`src/rtl/ntt_scheduler.sv`:
```
// ntt_scheduler: address/twiddle sequencer for an in-place radix-2 NTT over
// 2^(K+1) coefficients (K layers of 2^K butterflies), forward or inverse.
// The inverse transform is followed by 2^(K+1) scaling ops.
//
// Ports
//   clk, rst_n          clock, asynchronous active-low reset
//   start               begin a transform (sampled in IDLE only)
//   inverse             0 = forward, 1 = inverse (latched with start)
//   bf_ready            butterfly unit accepts the current issue
//   pipe_empty          butterfly pipeline has nothing in flight
//   issue_valid         addr_a/addr_b/zeta_idx/scale_op are valid
//   addr_a, addr_b      coefficient indices of the issued op
//   zeta_idx            index into the bit-reversed zeta table
//   scale_op            issue is a final inverse scaling op
//   layer               current layer
//   busy                high in every state except IDLE
//   done                one-cycle completion pulse
module ntt_scheduler #(
  parameter int K = 7
) (
  input  logic                 clk,
  input  logic                 rst_n,
  input  logic                 start,
  input  logic                 inverse,
  input  logic                 bf_ready,
  input  logic                 pipe_empty,
  output logic                 issue_valid,
  output logic [K:0]           addr_a,
  output logic [K:0]           addr_b,
  output logic [K-1:0]         zeta_idx,
  output logic                 scale_op,
  output logic [$clog2(K)-1:0] layer,
  output logic                 busy,
  output logic                 done
);
  localparam int LW  = $clog2(K);
  localparam int SHW = LW + 1;

  typedef logic [K-1:0]   bf_t;
  typedef logic [K:0]     ad_t;
  typedef logic [LW-1:0]  ly_t;
  typedef logic [SHW-1:0] sh_t;

  typedef enum logic [2:0] {IDLE, ISSUE, DRAIN, SCALE, DONE} state_t;

  state_t state_q, state_d;
  ly_t    layer_q, layer_d;
  bf_t    bf_q, bf_d;
  ad_t    sc_q, sc_d;
  logic   inv_q, inv_d;
  logic   scaled_q, scaled_d;

  // Butterfly address generation from (layer, bf)
  sh_t ld, shf, shi, sh;
  bf_t g, o;
  ad_t a_bf, b_bf;
  bf_t z_bf;

  always_comb begin
    ld  = {1'b0, layer_q};
    shf = sh_t'(K) - ld;          // log2(len) for forward layers
    shi = ld + sh_t'(1);          // log2(len) for inverse layers
    sh  = inv_q ? shi : shf;
    g   = bf_q >> sh;
    // For sh == K the K-bit mask wraps to all ones, i.e. every bf bit is offset.
    o   = bf_q & ((bf_t'(1) << sh) - bf_t'(1));
    a_bf = ((ad_t'(g) << sh) << 1) | ad_t'(o);
    b_bf = a_bf + (ad_t'(1) << sh);
    // Inverse: 2^(K-L) - 1 - g taken mod 2^K, so the 2^K term at layer 0
    // wraps to zero and still yields the right index.
    z_bf = inv_q ? ((bf_t'(1) << shf) - bf_t'(1) - g)
                 : ((bf_t'(1) << ld) + g);
  end

  always_comb begin
    state_d  = state_q;
    layer_d  = layer_q;
    bf_d     = bf_q;
    sc_d     = sc_q;
    inv_d    = inv_q;
    scaled_d = scaled_q;
    unique case (state_q)
      IDLE: if (start) begin
        inv_d    = inverse;
        layer_d  = '0;
        bf_d     = '0;
        sc_d     = '0;
        scaled_d = 1'b0;
        state_d  = ISSUE;
      end
      ISSUE: if (bf_ready) begin
        bf_d = bf_q + bf_t'(1);
        if (bf_q == '1) state_d = DRAIN;
      end
      DRAIN: if (pipe_empty) begin
        if (layer_q != ly_t'(K - 1)) begin
          layer_d = layer_q + ly_t'(1);
          bf_d    = '0;
          state_d = ISSUE;
        end else if (!inv_q || scaled_q) begin
          state_d = DONE;
        end else begin
          sc_d    = '0;
          state_d = SCALE;
        end
      end
      SCALE: if (bf_ready) begin
        sc_d = sc_q + ad_t'(1);
        if (sc_q == '1) begin
          scaled_d = 1'b1;
          state_d  = DRAIN;
        end
      end
      DONE:    state_d = IDLE;
      default: state_d = IDLE;
    endcase
  end

  always_ff @(posedge clk or negedge rst_n) begin
    if (!rst_n) begin
      state_q  <= IDLE;
      layer_q  <= '0;
      bf_q     <= '0;
      sc_q     <= '0;
      inv_q    <= 1'b0;
      scaled_q <= 1'b0;
    end else begin
      state_q  <= state_d;
      layer_q  <= layer_d;
      bf_q     <= bf_d;
      sc_q     <= sc_d;
      inv_q    <= inv_d;
      scaled_q <= scaled_d;
    end
  end

  // Outputs are pure functions of registered state, so they stay frozen
  // while bf_ready is low and drop to zero the instant reset asserts.
  always_comb begin
    issue_valid = (state_q == ISSUE) || (state_q == SCALE);
    scale_op    = (state_q == SCALE);
    busy        = (state_q != IDLE);
    done        = (state_q == DONE);
    layer       = layer_q;
    addr_a      = '0;
    addr_b      = '0;
    zeta_idx    = '0;
    if (state_q == ISSUE) begin
      addr_a   = a_bf;
      addr_b   = b_bf;
      zeta_idx = z_bf;
    end else if (state_q == SCALE) begin
      addr_a = sc_q;
      addr_b = sc_q;
    end
  end
endmodule

```
`config.mk`:
```
export PLATFORM = asap7
export DESIGN_NAME = ntt_scheduler
export DESIGN_NICKNAME = d
export VERILOG_FILES = /design/src/rtl/ntt_scheduler.sv
export SDC_FILE = /design/constraint.sdc
export NUM_CORES = 1
export LEC_CHECK = 0
export ABC_AREA = 1
export BUFFER_PORTS_ARGS = -buffer_cell BUFx2_ASAP7_75t_R
export CORE_MARGIN = 2.5
export CORE_UTILIZATION = 55
export CORNER = BC
export CTS_CLUSTER_DIAMETER = 10
export DETAILED_ROUTE_END_ITERATION = 6
export GPL_TIMING_DRIVEN = 1
export PLACE_DENSITY = 0.84
export SYNTH_ARGS = -nofsm -noshare
export SYNTH_HDL_FRONTEND = slang
export SYNTH_SLANG_ARGS = --single-unit
```
`constraint.sdc`:
```
# times in ps, capacitances in fF
create_clock -name clk -period 462 [get_ports clk]
set_clock_uncertainty 20 [all_clocks]
set_input_delay 92.4 -clock clk [delete_from_list [all_inputs] [get_ports clk]]
set_output_delay 92.4 -clock clk [all_outputs]
set_load 1 [all_outputs]
```
`asap7_excerpts/config.mk`:
```
# Excerpt of asap7/config.mk
# A value set with ?= is a default, which the design's own settings replace.
export DONT_USE_CELLS          = *x1p*_ASAP7* *xp*_ASAP7*
export DONT_USE_CELLS          += SDF* ICG*
export MIN_ROUTING_LAYER       ?= M2
export MIN_CLK_ROUTING_LAYER   ?= M4
export MAX_ROUTING_LAYER       ?= M7
```
`asap7_excerpts/tech.lef`:
```
# Excerpt of asap7/lef/asap7_tech_1x_201209.lef
LAYER M1
  TYPE ROUTING ;
  DIRECTION VERTICAL ;
  PITCH 0.036 ;
  WIDTH 0.018 ;
END M1
LAYER M2
  TYPE ROUTING ;
  DIRECTION HORIZONTAL ;
  WIDTH 0.018 ;
  PITCH 0.045 0.036 ;
END M2
LAYER M3
  TYPE ROUTING ;
  DIRECTION VERTICAL ;
  PITCH 0.036 ;
  WIDTH 0.018 ;
END M3
LAYER M4
  TYPE ROUTING ;
  DIRECTION HORIZONTAL ;
  PITCH 0.048 ;
  WIDTH 0.024 ;
END M4
LAYER M5
  TYPE ROUTING ;
  DIRECTION VERTICAL ;
  PITCH 0.048 ;
  WIDTH 0.024 ;
END M5
LAYER M6
  TYPE ROUTING ;
  DIRECTION HORIZONTAL ;
  PITCH 0.064 ;
  WIDTH 0.032 ;
END M6
LAYER M7
  TYPE ROUTING ;
  DIRECTION VERTICAL ;
  PITCH 0.064 ;
  WIDTH 0.032 ;
  TYPE ROUTING ;
  DIRECTION VERTICAL ;
END M7
# Excerpt of asap7/lef/asap7sc7p5t_28_R_1x_220121a.lef
SITE asap7sc7p5t
  CLASS CORE ;
  SIZE 0.054 BY 0.270 ;
END asap7sc7p5t
```
`asap7_excerpts/setRC.tcl`:
```
# Excerpt of asap7/setRC.tcl
# kohm/um and fF/um, for estimates until the routed wires are extracted.
set_layer_rc -layer M2 -resistance 4.62311E-02 -capacitance 1.84542E-01
set_layer_rc -layer M3 -resistance 3.63251E-02 -capacitance 1.53955E-01
set_layer_rc -layer M4 -resistance 2.03083E-02 -capacitance 1.89434E-01
set_layer_rc -layer M5 -resistance 1.93005E-02 -capacitance 1.71593E-01
set_layer_rc -layer M6 -resistance 1.18619E-02 -capacitance 1.76146E-01
set_layer_rc -layer M7 -resistance 1.25311E-02 -capacitance 1.47030E-01
set_wire_rc -signal -resistance 3.23151E-02 -capacitance 1.73323E-01
set_wire_rc -clock -resistance 5.13971E-02 -capacitance 1.44549E-01
```
`asap7_excerpts/cells.lib`:
```
/* Excerpt of the cell library that the flow read, with its values unchanged. It holds, for a
   selection of cell families, the type with the most instances after synthesis of run 1. Some cells
   of the worst setup path after synthesis of run 1 are included. Some of that path's arcs have
   their delay table, with only the index points near the path's slews and loads. The other tables
   are samples, cut to their first index points. Units and nominal conditions, the same in each
   file, are given once. Everything else is left out. */
/* asap7/lib/NLDM/asap7sc7p5t_AO_RVT_FF_nldm_211120.lib.gz */
library (asap7sc7p5t_AO_RVT_FF_nldm_211120) {
  delay_model : table_lookup;
  capacitive_load_unit (1,ff);
  leakage_power_unit : "1pW";
  time_unit : "1ps";
  voltage_unit : "1V";
  nom_temperature : 0;
  nom_voltage : 0.77;
  operating_conditions (PVT_0P77V_0C) {
    process : 1;
    temperature : 0;
    voltage : 0.77;
  }
  lu_table_template (delay_template_7x7_x1) {
    variable_1 : input_net_transition;
    variable_2 : total_output_net_capacitance;
  }
  cell (AOI21x1_ASAP7_75t_R) {
    area : 0.11664;
    pin (Y) {
      direction : output;
      function : "(!A1 * !B) + (!A2 * !B)";
      timing () {
        related_pin : "A2";
        timing_sense : negative_unate;
        timing_type : combinational;
        cell_fall (delay_template_7x7_x1) {
          index_1 ("5, 10");
          index_2 ("1.44, 2.88");
          values ( \
            "7.53782, 10.4532", \
            "8.51255, 11.4528" \
          );
        }
      }
    }
    pin (A1) {
      direction : input;
      capacitance : 1.23979;
    }
    pin (A2) {
      direction : input;
      capacitance : 1.08977;
    }
    pin (B) {
      direction : input;
      capacitance : 1.24162;
    }
  }
}
/* asap7/lib/NLDM/asap7sc7p5t_INVBUF_RVT_FF_nldm_220122.lib.gz */
library (asap7sc7p5t_INVBUF_RVT_FF_nldm_211120) {
  cell (INVx1_ASAP7_75t_R) {
    area : 0.04374;
    leakage_power () {
      value : 32.6162;
    }
    pin (Y) {
      direction : output;
      function : "!A";
    }
    pin (A) {
      direction : input;
      capacitance : 0.683716;
    }
  }
}
/* asap7/lib/NLDM/asap7sc7p5t_OA_RVT_FF_nldm_211120.lib.gz */
library (asap7sc7p5t_OA_RVT_FF_nldm_211120) {
  lu_table_template (delay_template_7x7_x1) {
    variable_1 : input_net_transition;
    variable_2 : total_output_net_capacitance;
  }
  cell (OA21x2_ASAP7_75t_R) {
    area : 0.10206;
    pin (Y) {
      direction : output;
      function : "(A1 * B) + (A2 * B)";
      timing () {
        related_pin : "A1";
        timing_sense : positive_unate;
        timing_type : combinational;
        cell_fall (delay_template_7x7_x1) {
          index_1 ("5, 10, 20");
          index_2 ("1.44, 2.88");
          values ( \
            "16.9888, 19.4744", \
            "18.0556, 20.5361", \
            "20.2547, 22.7275" \
          );
        }
      }
    }
    pin (A1) {
      direction : input;
      capacitance : 0.618357;
    }
    pin (A2) {
      direction : input;
      capacitance : 0.64849;
    }
    pin (B) {
      direction : input;
      capacitance : 0.636321;
    }
  }
  cell (OAI21x1_ASAP7_75t_R) {
    area : 0.11664;
    leakage_power () {
      value : 91.5746;
    }
    pin (Y) {
      direction : output;
      function : "(!A1 * !A2) + (!B)";
    }
    pin (A1) {
      direction : input;
      capacitance : 1.23921;
    }
    pin (A2) {
      direction : input;
      capacitance : 1.07892;
    }
    pin (B) {
      direction : input;
      capacitance : 1.37889;
    }
  }
}
/* asap7/lib/NLDM/asap7sc7p5t_SIMPLE_RVT_FF_nldm_211120.lib.gz */
library (asap7sc7p5t_SIMPLE_RVT_FF_nldm_250407) {
  lu_table_template (delay_template_7x7) {
    variable_1 : input_net_transition;
    variable_2 : total_output_net_capacitance;
  }
  power_lut_template (power_template_7x7) {
    variable_1 : input_transition_time;
    variable_2 : total_output_net_capacitance;
  }
  cell (NAND2x1_ASAP7_75t_R) {
    area : 0.08748;
    cell_leakage_power : 73.0228;
    leakage_power () {
      value : 73.0228;
    }
    pin (Y) {
      direction : output;
      function : "(!A) + (!B)";
      internal_power () {
        related_pin : "B";
        rise_power (power_template_7x7) {
          index_1 ("5, 10, 20");
          index_2 ("0.72, 1.44");
          values ( \
            "0.258992, 0.283162", \
            "0.236216, 0.257186", \
            "0.228164, 0.240709" \
          );
        }
      }
    }
    pin (A) {
      direction : input;
      capacitance : 1.07898;
    }
    pin (B) {
      direction : input;
      capacitance : 1.08055;
    }
  }
  cell (NOR2x1_ASAP7_75t_R) {
    area : 0.08748;
    cell_leakage_power : 45.8729;
    leakage_power () {
      value : 45.8729;
    }
    pin (Y) {
      direction : output;
      function : "(!A * !B)";
      timing () {
        related_pin : "B";
        timing_sense : negative_unate;
        timing_type : combinational;
        cell_fall (delay_template_7x7) {
          index_1 ("20, 40, 80");
          index_2 ("2.88, 5.76");
          values ( \
            "15.6103, 22.5113", \
            "20.0074, 28.5541", \
            "25.8586, 37.1815" \
          );
        }
      }
      internal_power () {
        related_pin : "B";
        rise_power (power_template_7x7) {
          index_1 ("5, 10, 20");
          index_2 ("0.72, 1.44, 2.88");
          values ( \
            "0.582777, 0.596245, 0.607077", \
            "0.567803, 0.578972, 0.593691", \
            "0.565157, 0.570824, 0.580211" \
          );
        }
      }
    }
    pin (A) {
      direction : input;
      capacitance : 1.08944;
    }
    pin (B) {
      direction : input;
      capacitance : 1.10419;
    }
  }
  cell (XOR2x2_ASAP7_75t_R) {
    area : 0.16038;
    pin (Y) {
      direction : output;
      function : "(A * !B) + (!A * B)";
      timing () {
        related_pin : "B";
        timing_sense : non_unate;
        timing_type : combinational;
        cell_rise (delay_template_7x7) {
          index_1 ("10, 20");
          index_2 ("1.44, 2.88");
          values ( \
            "25.3921, 28.0178", \
            "28.3523, 30.9757" \
          );
        }
      }
    }
    pin (A) {
      direction : input;
      capacitance : 0.995826;
    }
    pin (B) {
      direction : input;
      capacitance : 1.08174;
    }
  }
}
```
# After elaboration in Yosys (flattened, before gate mapping)
# Cells that the tools add are included.
word_totals:
  ff_bits: 23
  inputBits: 6
  out_inout_bits: 30
  wordCells: 89
op_classes:
  n_addsub: 10
  eq_ne: 16
  shifts: 6
  n_mux: 34
  n_bitwise: 2
  reduce_logical: 15
ops:
  columns: ["operator", "count"]
  rows:
  - ["$mux W8", 8]
  - ["$mux W7", 6]
  - ["$mux W3", 11]
  - ["$pmux W8 S3", 1]
  - ["$pmux W7 S3", 1]
  - ["$ne A2 B2 Y1 const B", 8]
  - ["$shl A1 B4 Y7 const A", 2]
  - ["$sub A7 B1 Y7 const B", 2]
  - ["$pmux W3 S4", 1]
  - ["$reduce_and A6 Y1", 2]
  - ["$reduce_bool A3 Y1", 3]
  - ["$add A8 B1 Y8 const B", 1]
  - ["$add A8 B8 Y8", 1]
  - ["$eq A8 B8 Y1 const B", 1]
  - ["$or A8 B7 Y8", 1]
  - ["$reduce_and A4 Y1", 2]
  - ["$shl A1 B4 Y8 const A", 1]
  - ["$add A7 B1 Y7 const B", 1]
  - ["$add A7 B7 Y7", 1]
  - ["$and A7 B7 Y7", 1]
  - ["$eq A7 B7 Y1 const B", 1]
  - ["$shl A1 B3 Y7 const A", 1]
  - ["$shl A7 B4 Y7", 1]
  - ["$shr A7 B4 Y7", 1]
  - ["other kinds (19)", 24]

# Longest topological paths before layout
# Gate-level depths: netlist of run 1.
depth:
  depth_word: 8
  ltp_mapped: 16
  depth_no_buf: 15

# Least setup slack after synthesis of run 1
# No wires, ideal clock.
synth_path:
  kind: "reg2out"
  startpoint: "register layer_q[1], in the netlist layer[1]"
  endpoint: "output zeta_idx[4]"
  arrival_time_ps: 314.0
  required_time_ps: 349.6
  setup_slack_ps: 35.6
  stages_incl_launch_ff: 16
  n_path_buf: 2
  cell_sequence: "DFFASRHQNx1 BUFx6f XOR2x2 AOI21x1 BUFx3 NOR2x1 OAI21x1 AOI21x1 NOR2x1 FAx1 INVx1 OAI21x1 NOR2x1 AO21x1 OA21x2 AOI21x1"
synth_between:
  elab_chain_cells: 6
  word_cells_on_any_way: 11
  classes_between: "5 x add/sub; 3 x shift; 3 x mux"
synth_rtl:
  columns: ["item", "line", "rtl"]
  rows:
  - ["start: declaration", "47", "ly_t layer_q, layer_d;"]
  - ["start signal: assignment", "129", "layer_q <= layer_d;"]
  - ["$sub A3 B3 Y4 / $add A3 B1 Y4 (equally long branches)", "61, 62", null]
  - ["$shl A1 B4 Y7 / $mux W4 (equally long branches)", "71, 63", null]
  - ["$sub A7 B1 Y7 / $shr A7 B4 Y7 (equally long branches)", "71, 64", null]
  - ["$sub A7 B7 Y7 / $add A7 B7 Y7 (equally long branches)", "71, 72", null]
  - ["$mux W7 *", "71", "z_bf = inv_q ? ((bf_t'(1) << shf) - bf_t'(1) - g)"]
  - ["$mux W7 *", "148", "if (state_q == ISSUE) begin"]
  - ["end: declaration", "30", "output logic [K-1:0] zeta_idx,"]
# Every way passes the cells marked *; elsewhere a longest branch is shown, timed or not.

# Worst setup path in the final report of run 1
layout_path:
  startpoint: "register layer_q[0], in the netlist layer[0]"
  endpoint: "output addr_b[4]"
layout_between:
  elab_chain_cells: 8
  word_cells_on_any_way: 12
  classes_between: "4 x add/sub; 4 x shift; 2 x mux; 2 x bitwise"
layout_rtl:
  columns: ["item", "line", "rtl"]
  rows:
  - ["$sub A3 B3 Y4 / $add A3 B1 Y4 (equally long branches)", "61, 62", null]
  - ["$mux W4 *", "63", "sh = inv_q ? shi : shf;"]
  - ["$shl A1 B4 Y7", "66", "o = bf_q & ((bf_t'(1) << sh) - bf_t'(1));"]
  - ["$sub A7 B1 Y7", "66", null]
  - ["$and A7 B7 Y7", "66", null]
  - ["$or A8 B7 Y8", "67", "a_bf = ((ad_t'(g) << sh) << 1) | ad_t'(o);"]
  - ["$add A8 B8 Y8 *", "68", "b_bf = a_bf + (ad_t'(1) << sh);"]
  - ["$mux W8 *", "148", null]
  - ["end: declaration", "29", "output logic [K:0] addr_b,"]
# Marked as above.

# Cells and area after synthesis of run 1, for the excerpt's cell types
synth_cell_usage:
  columns: ["cell_type", "count", "total_area_um2"]
  rows:
  - ["INVx1", 73, 3.193]
  - ["NAND2x1", 55, 4.811]
  - ["NOR2x1", 54, 4.724]
  - ["OAI21x1", 35, 4.082]
  - ["AOI21x1", 27, 3.149]
  - ["OA21x2", 14, 1.429]
  - ["XOR2x2", 9, 1.443]
  - ["types not in the excerpt (29)", 163, 23.211]
  - ["total", 430, 46.044]

# Slew, load and delay along the worst setup path after synthesis of run 1
# No wires, ideal clock.
synth_path_start:
  kind: "reg2out"
  launch_clock_arrival_ps: 0.0
synth_path_arcs:
  columns: ["cell_type", "pins", "edges", "input_slew_ps", "fanout", "output_load_fF", "cell_delay_ps"]
  rows:
  - ["DFFASRHQNx1", "CLK to QN", "rise to fall", 0.0, 4, 6.34, 56.4]
  - ["BUFx6f", "A to Y", "fall to fall", 43.1, 10, 7.95, 24.2]
  - ["XOR2x2", "B to Y", "fall to rise", 11.4, 2, 1.55, 26.0]
  - ["AOI21x1", "A2 to Y", "rise to fall", 9.4, 2, 1.77, 9.1]
  - ["BUFx3", "A to Y", "fall to fall", 18.2, 10, 9.96, 24.2]
  - ["NOR2x1", "B to Y", "fall to rise", 19.6, 1, 1.24, 11.0]
  - ["OAI21x1", "A1 to Y", "rise to fall", 14.2, 2, 2.17, 10.4]
  - ["AOI21x1", "A2 to Y", "fall to rise", 24.9, 4, 4.35, 21.5]
  - ["NOR2x1", "B to Y", "rise to fall", 32.1, 3, 3.30, 19.4]
  - ["FAx1", "A to CON", "fall to rise", 23.5, 3, 3.11, 31.2]
  - ["INVx1", "A to Y", "rise to fall", 51.3, 1, 1.38, 13.7]
  - ["OAI21x1", "B to Y", "fall to rise", 17.4, 1, 1.05, 7.8]
  - ["NOR2x1", "A to Y", "rise to fall", 15.1, 2, 1.71, 12.4]
  - ["AO21x1", "B to Y", "fall to fall", 14.5, 2, 1.70, 19.9]
  - ["OA21x2", "A1 to Y", "fall to fall", 11.8, 1, 1.09, 17.9]
  - ["AOI21x1", "A2 to Y", "fall to rise", 7.6, 1, 1.00, 8.9]
synth_path_end:
  arrival_time_ps: 314.0
  required_time_ps: 349.6
  setup_slack_ps: 35.6

==> run summary, run 1 <==
Wire length per cell: 1.997 um
Site row count: 33
Routed wl M4: 154 um
Main area contributors after synthesis: DFFASRHQNx1 19%, NAND2x1 10%, NOR2x1 10%
Yosys warns: 1
Area Overhead vs Synth: 17.76%
First-pass GRT wire length: 1764 um
Cell area after synthesis: 46.04 um^2
Placed inst area: 50.94 um^2
Critical path peak fanout: 7
Hold crit path type: flip-flop to flip-flop
Fraction of registers with async set/reset: 100.0%
Grt total ovfl: 0
Final worst slack: 3.582 ps
Drt total wl: 1148 um
Vias in the first global route: 3648
Clk sinks: 23
Setup TNS Final: 0 ps
CTS tree: done
CTS H-tree lvls: 1
Fin Hold WS: 29.13 ps
Total number of vias: 4012
Share of cells above drive strength 1: 24.17%
Clock Power Share: 4.9%
Switching pwr: 522.4 uW
Synth area leader: DFFASRHQNx1
Nets: 517
Final Hold Fails: 0
Register area share after synthesis: 18.94%
Top-count cell post-synth: INVx1
Design area: 54.22 um^2
Synth top area share: 18.94%
Die footprint: 200.2 um^2
M2 Routed Length: 354 um
Xor/xnor share of the synthesized area: 3.863%
Commonest cells post-synth: 73 x INVx1, 55 x NAND2x1, 54 x NOR2x1, 35 x OAI21x1, 31 x AO21x1
Rel. slew slack: 70.25%
Final Slew Violations: 0
Vias/cell: 6.977
Simple-Gate Fraction of Synth Area: 34.80%
IR drop worst, VDD: 0.003749 V
Sequential Power Share: 12.5%
Max_cap viols: 0
Int Power: 444.0 uW
Largest family of logic cells by synthesized area: simple AND/OR/NAND/NOR gates
Tot GR Track Use: 6.629%
Combinational share of power: 82.6%
RePlAce Congestion: 0.6476
Starting DRC count in detailed routing: 191
Synth Area per Inst: 0.1071 um^2
Post-layout min period: 458.4 ps
Pin count of the biggest net entering global routing: 24
DRT antenna net count: 0
Drt pass-1 iters: 4
Clock Latency Late Sink: 37 ps
Worst-Margin Slew: 95.21 ps
Cells after Synth: 430
Pwr dens: 17820 nW/um^2
Clk buf depth: 2
Leak: 0.03425 uW
Adder-cell share of the synthesized area: 0.4433%
Startpoint types: flip-flop
DR WL M3: 597 um
Commonest register cell after synthesis: DFFASRHQNx1
Setup violators final: 0
Complex-gate fraction of the synthesized area: 31.16%
Status: completed
Residual DRC count: 0
Clock transition at path regs: 30 ps
CP arrival: 346 ps
Number of synthesized register bits: 23
Post-synth cell types: 36
Fmax: 2181 MHz
IO Port Bufs: 35
Final cycle utilization of the critical path: 99.22%
Die W: 14.15 um
Post-DP HPWL: 891.3 um
Switching Share: 54.05%
Worst Path Required: 350 ps
Initial Utilization: 56.96%
Clock Tree Root: BUFx2
Core area: 80.83 um^2
Ant diodes: 0
Place WS: 22.65 ps
Final Power: 966.4 uW
Die height: 14.15 um
Type of destination of the critical path: primary output
Setup CP Type: flip-flop to primary output
CTS Buf Count: 3
Ports: 36
power by group through the flow:
stage	combinational (uW)	sequential, uW	clock [uW]
finish	798	121	47.5
global placement	705	125	0
detailed placement	713	126	0
floorplan	614	114	0
CTS	748	120	47.9
global route	829	122	50.1
path summary, 6_finish.rpt:
check / startpoint / cells past startpoint / to / slack [ps]
worst max-delay path: layer[0]$_DFFE_PN0P_ / 15 / addr_b[4] / 4
worst min-delay path: scaled_q$_DFFE_PN0P_ / 2 / scaled_q$_DFFE_PN0P_ / 29
worst max register to register: state_q[0]$_DFFE_PN0P_ / 10 / bf_q[0]$_DFFE_PN0P_ / 126
worst min register to register: scaled_q$_DFFE_PN0P_ / 2 / scaled_q$_DFFE_PN0P_ / 29
min in group asynchronous: rst_n / 1 / state_q[1]$_DFFE_PN0P_ / 39
max in group asynchronous: rst_n / 1 / bf_q[3]$_DFFE_PN0P_ / 361
stage by stage:
stage               cells  util [%]
floorplan             452         -
global placement      547     63.02
detailed placement    547     63.02
CTS                   565     65.30
global route          575     67.08
finish                575     67.08
cell families after synthesis:
group,Yosys count
other,1
adder cells (fa/ha/maj),1
XOR/XNOR,11
buffers and inverters,93
AND/OR/NAND/NOR,171
AO/OA/AOI/OAI,130
flip-flops,23
sequential cells by signal, summed over array words and instances, names as in the netlist:
signal,count
layer,3
state_q,3
sc_q,8
bf_q,7
scaled_q,1
inv_q,1
layout by cell type, fill, tap and decap left out, types with 24 or more instances in the layout:
cell type | Yosys | layout
OAI21x1 | 35 | 35
AOI21x1 | 27 | 27
BUFx2 | 9 | 38
NAND2x1 | 55 | 54
AND3x1 | 26 | 26
BUFx3 | 3 | 24
NOR2x1 | 54 | 54
INVx1 | 73 | 73
AO21x1 | 31 | 31
layer usage:
metal  share of wire (%)  up-vias  track usage (%)
M1                     -     1540                -
M2                    31     2117            13.60
M3                    52      310            14.61
M4                    13       45            2.237
M5                   3.6        0            1.384
M6                     0        0                0
M7                     0        -                0
area by class of cell:
| type | count | area, um^2 |
|---|---|---|
| Timing Repair Buffer | 69 | 6.240 |
| Clock buffer | 4 | 0.4520 |
| Fill cell | 396 | 26.61 |
| Multi-Input combinational cell | 313 | 32.41 |
| Inverter | 77 | 3.470 |
| Sequential cell | 23 | 8.719 |
| Tie cell | 23 | 1.006 |
| Tap cell | 66 | 1.925 |
worst max-delay path, cell delays in order, from the launching register on:
cell and delay [ps]:
DFFASRHQNx1 51, BUFx10 24, NOR2x2 12, BUFx6f 15, AND3x2 27, AOI21x1 20
BUFx3 22, BUFx6f 13, NAND2x2 14, NOR2x1 10, AO21x1 21, AO21x1 19
AO21x1 20, OAI21x1 11, NAND2x1 8, BUFx2 15
what timing repair did:
item | CTS | global route
gates cloned | 0 | 1
setup buffers | 14 | 9
resized for setup | 2 | 6
setup endpoints to repair | 9 | 11
pin swaps | 4 | 4
hold buffers | 0 | 0
Note: power is estimated with default switching activity, not from simulation.
==> run 2, diff against run 1 <==
Settings changed: PLACE_DENSITY 0.84 to 0.78.
==> run 2 against run 1 <==
Compared with the run above:
- via count fell by 1.2%
- global-route usage increased by 0.14 points
- critical path depth stayed put
- largest cell class unchanged
- critical endpoint is now zeta_idx[4]
==> run summary, run 2 (synthesized netlist as in run 1, its figures left out) <==
DRT antenna net count: 0 (unchanged)
Die W: 14.15 um (unchanged)
Fin cells: 576 (was 575)
Largest register FFs: 8 (unchanged)
Final Hold Fails: 0 (unchanged)
Area Overhead vs Synth: 16.85% (was 17.76%)
Die height: 14.15 um (unchanged)
Clock transition at path regs: 33 ps (was 30 ps)
Initial Utilization: 56.96% (unchanged)
Tot GR Track Use: 6.765% (was 6.629%)
Clk buf depth: 2 (unchanged)
Drt pass-1 iters: 4 (unchanged)
Total number of vias: 3962 (was 4012)
Site row count: 33 (unchanged)
CTS Buf Count: 3 (unchanged)
Status: completed (unchanged)
Biggest regs: sc_q (8), bf_q (7) (unchanged)
Vias/cell: 6.878 (was 6.977)
Max_cap viols: 0 (unchanged)
Drt total wl: 1128 um (was 1148 um)
Cts hold-fix bufs: 0 (unchanged)
Rel. slew slack: 69.93% (was 70.25%)
CP delay by family, top: compound AO/OA/AOI/OAI gates (unchanged)
Hold crit path type: flip-flop to flip-flop (unchanged)
Post-DP HPWL: 915.3 um (was 891.3 um)
Setup violators final: 0 (unchanged)
CTS H-tree lvls: 1 (unchanged)
Reg-to-Reg Start: state_q[0]$_DFFE_PN0P_ (unchanged)
Final cycle utilization of the critical path: 97.41% (was 99.22%)
Most frequent cells in the layout: 73 x INVx1, 55 x NAND2x1, 54 x NOR2x1, 38 x BUFx2, 35 x OAI21x1 (was 73 x INVx1, 54 x NOR2x1, 54 x NAND2x1, 38 x BUFx2, 35 x OAI21x1)
Ports: 36 (unchanged)
Slowest CP cell: DFFASRHQNx1 (unchanged)
Core area: 80.83 um^2 (unchanged)
IO Port Bufs: 35 (unchanged)
Startpoint types: flip-flop (unchanged)
First-pass GRT wire length: 1774 um (was 1764 um)
Pin count of the biggest net entering global routing: 24 (unchanged)
Setup crit start: layer[0]$_DFFE_PN0P_ (unchanged)
Biggest register: sc_q (unchanged)
Nets: 518 (was 517)
RePlAce Congestion: 0.6127 (was 0.6476)
Post-layout min period: 450.0 ps (was 458.4 ps)
Share of cells above drive strength 1: 24.12% (was 24.17%)
CTS tree: done (unchanged)
WP buf/inv: 3 (was 5)
Ant diodes: 0 (unchanged)
Clk sinks: 23 (unchanged)
Worst path max stage delay: 47 ps (was 51 ps)
Crit-path cells: BUFx6f > NOR2x2 > XOR2x2 > AOI21x1 > OAI21x1 > AOI21x1 > NOR2x1 > FAx1 > INVx1 > OAI21x1 > NOR2x1 > AO21x1 > OA21x2 > AOI21x1 > BUFx2 (was BUFx10 > NOR2x2 > BUFx6f > AND3x2 > AOI21x1 > BUFx3 > BUFx6f > NAND2x2 > NOR2x1 > AO21x1 > AO21x1 > AO21x1 > OAI21x1 > NAND2x1 > BUFx2)
Post-placement cell count: 549 (was 547)
Clock Tree Root: BUFx2 (unchanged)
Setup CP Type: flip-flop to primary output (unchanged)
Hold_sp: scaled_q$_DFFE_PN0P_ (unchanged)
Pwr dens: 17500 nW/um^2 (was 17820 nW/um^2)
Setup TNS Final: 0 ps (unchanged)
Die footprint: 200.2 um^2 (unchanged)
Worst Path Required: 350 ps (about the same)
Final Slew Violations: 0 (unchanged)
Critical path peak fanout: 15 (was 7)
Vias in the first global route: 3601 (was 3648)
Fmax: 2222 MHz (was 2181 MHz)
Worst-Margin Slew: 96.21 ps (was 95.21 ps)
Starting DRC count in detailed routing: 78 (was 191)
Most common cell after layout, fill and taps aside: INVx1 (unchanged)
Clock Latency Late Sink: 38 ps (was 37 ps)
IR drop worst, VDD: 0.004495 V (was 0.003749 V)
Residual DRC count: 0 (unchanged)
CP arrival: 338 ps (was 346 ps)
Wire length per cell: 1.958 um (was 1.997 um)
CP dominant cell by count: AOI21x1 (was AO21x1)
Leak: 0.03361 uW (was 0.03425 uW)
Grt total ovfl: 0 (unchanged)
Type of destination of the critical path: primary output (unchanged)
Final Power: 941.2 uW (was 966.4 uW)
## run 2: final cells by class
| cell class | instances | area [um^2] |
|---|---|---|
| multi-input cells | 313 | 32.35 |
| inverters | 77 | 3.470 |
| fillers | 467 | 27.03 |
| flip-flops and latches | 23 | 8.719 |
| well taps | 66 | 1.925 |
| clock buffers | 4 | 0.4520 |
| repair buffers | 70 | 5.876 |
| tie cells | 23 | 1.006 |
## run 2: path summary, 6_finish.rpt
path	end	slack, ps	depth (start not counted)
min reg2reg	scaled_q$_DFFE_PN0P_	28	2
max	zeta_idx[4]	12	15
max reg2reg	bf_q[0]$_DFFE_PN0P_	123	10
min in group asynchronous	state_q[1]$_DFFE_PN0P_	39	1
min	scaled_q$_DFFE_PN0P_	28	2
max in group asynchronous	bf_q[6]$_DFFE_PN0P_	362	1
## run 2: power breakdown
| group | total, uW | switching (uW) | internal (uW) |
|---|---|---|---|
| Sequential | 122 | 28.8 | 93.4 |
| Combinational | 770 | 460 | 310 |
| Clock | 49.3 | 25.7 | 23.6 |
| Total | 941 | 515 | 427 |
## run 2: layer usage
metal	GRT usage (%)	up-vias	wire length, um
M6	0	0	0
M7	0	-	0
M1	-	1542	-
M5	1.038	0	28
M2	14.28	2136	368
M3	14.82	261	584
M4	2.317	23	147
## run 2: repair_timing
action / CTS / global route
gates resized for setup: 0 / 4
setup buffers: 7 / 16
setup endpoints to repair: 4 / 4
pin swaps: 2 / 5
## run 2: per-stage QoR
stage	instance area, um^2	hold slack, ps	utilization, %	setup slack (ps)
6_report	53.80	27.83	66.56	11.98
5_1_grt	53.80	29.31	66.56	-2.241
4_1_cts	52.24	27.60	64.63	-2.383
3_5_place_dp	51.18	26.90	63.31	17.82
3_3_place_gp	51.18	26.46	63.31	25.31
2_1_floorplan	47.01	25.29	-	35.62
## run 2: worst register-to-register path: cells and delay by family (launching register included)
| family | cells | stage delay, ps |
|---|---|---|
| AOI/OAI and AO/OA | 2 | 52 |
| DFF | 1 | 70 |
| buffers and inverters | 4 | 106 |
| and+or+nand+nor | 4 | 78 |
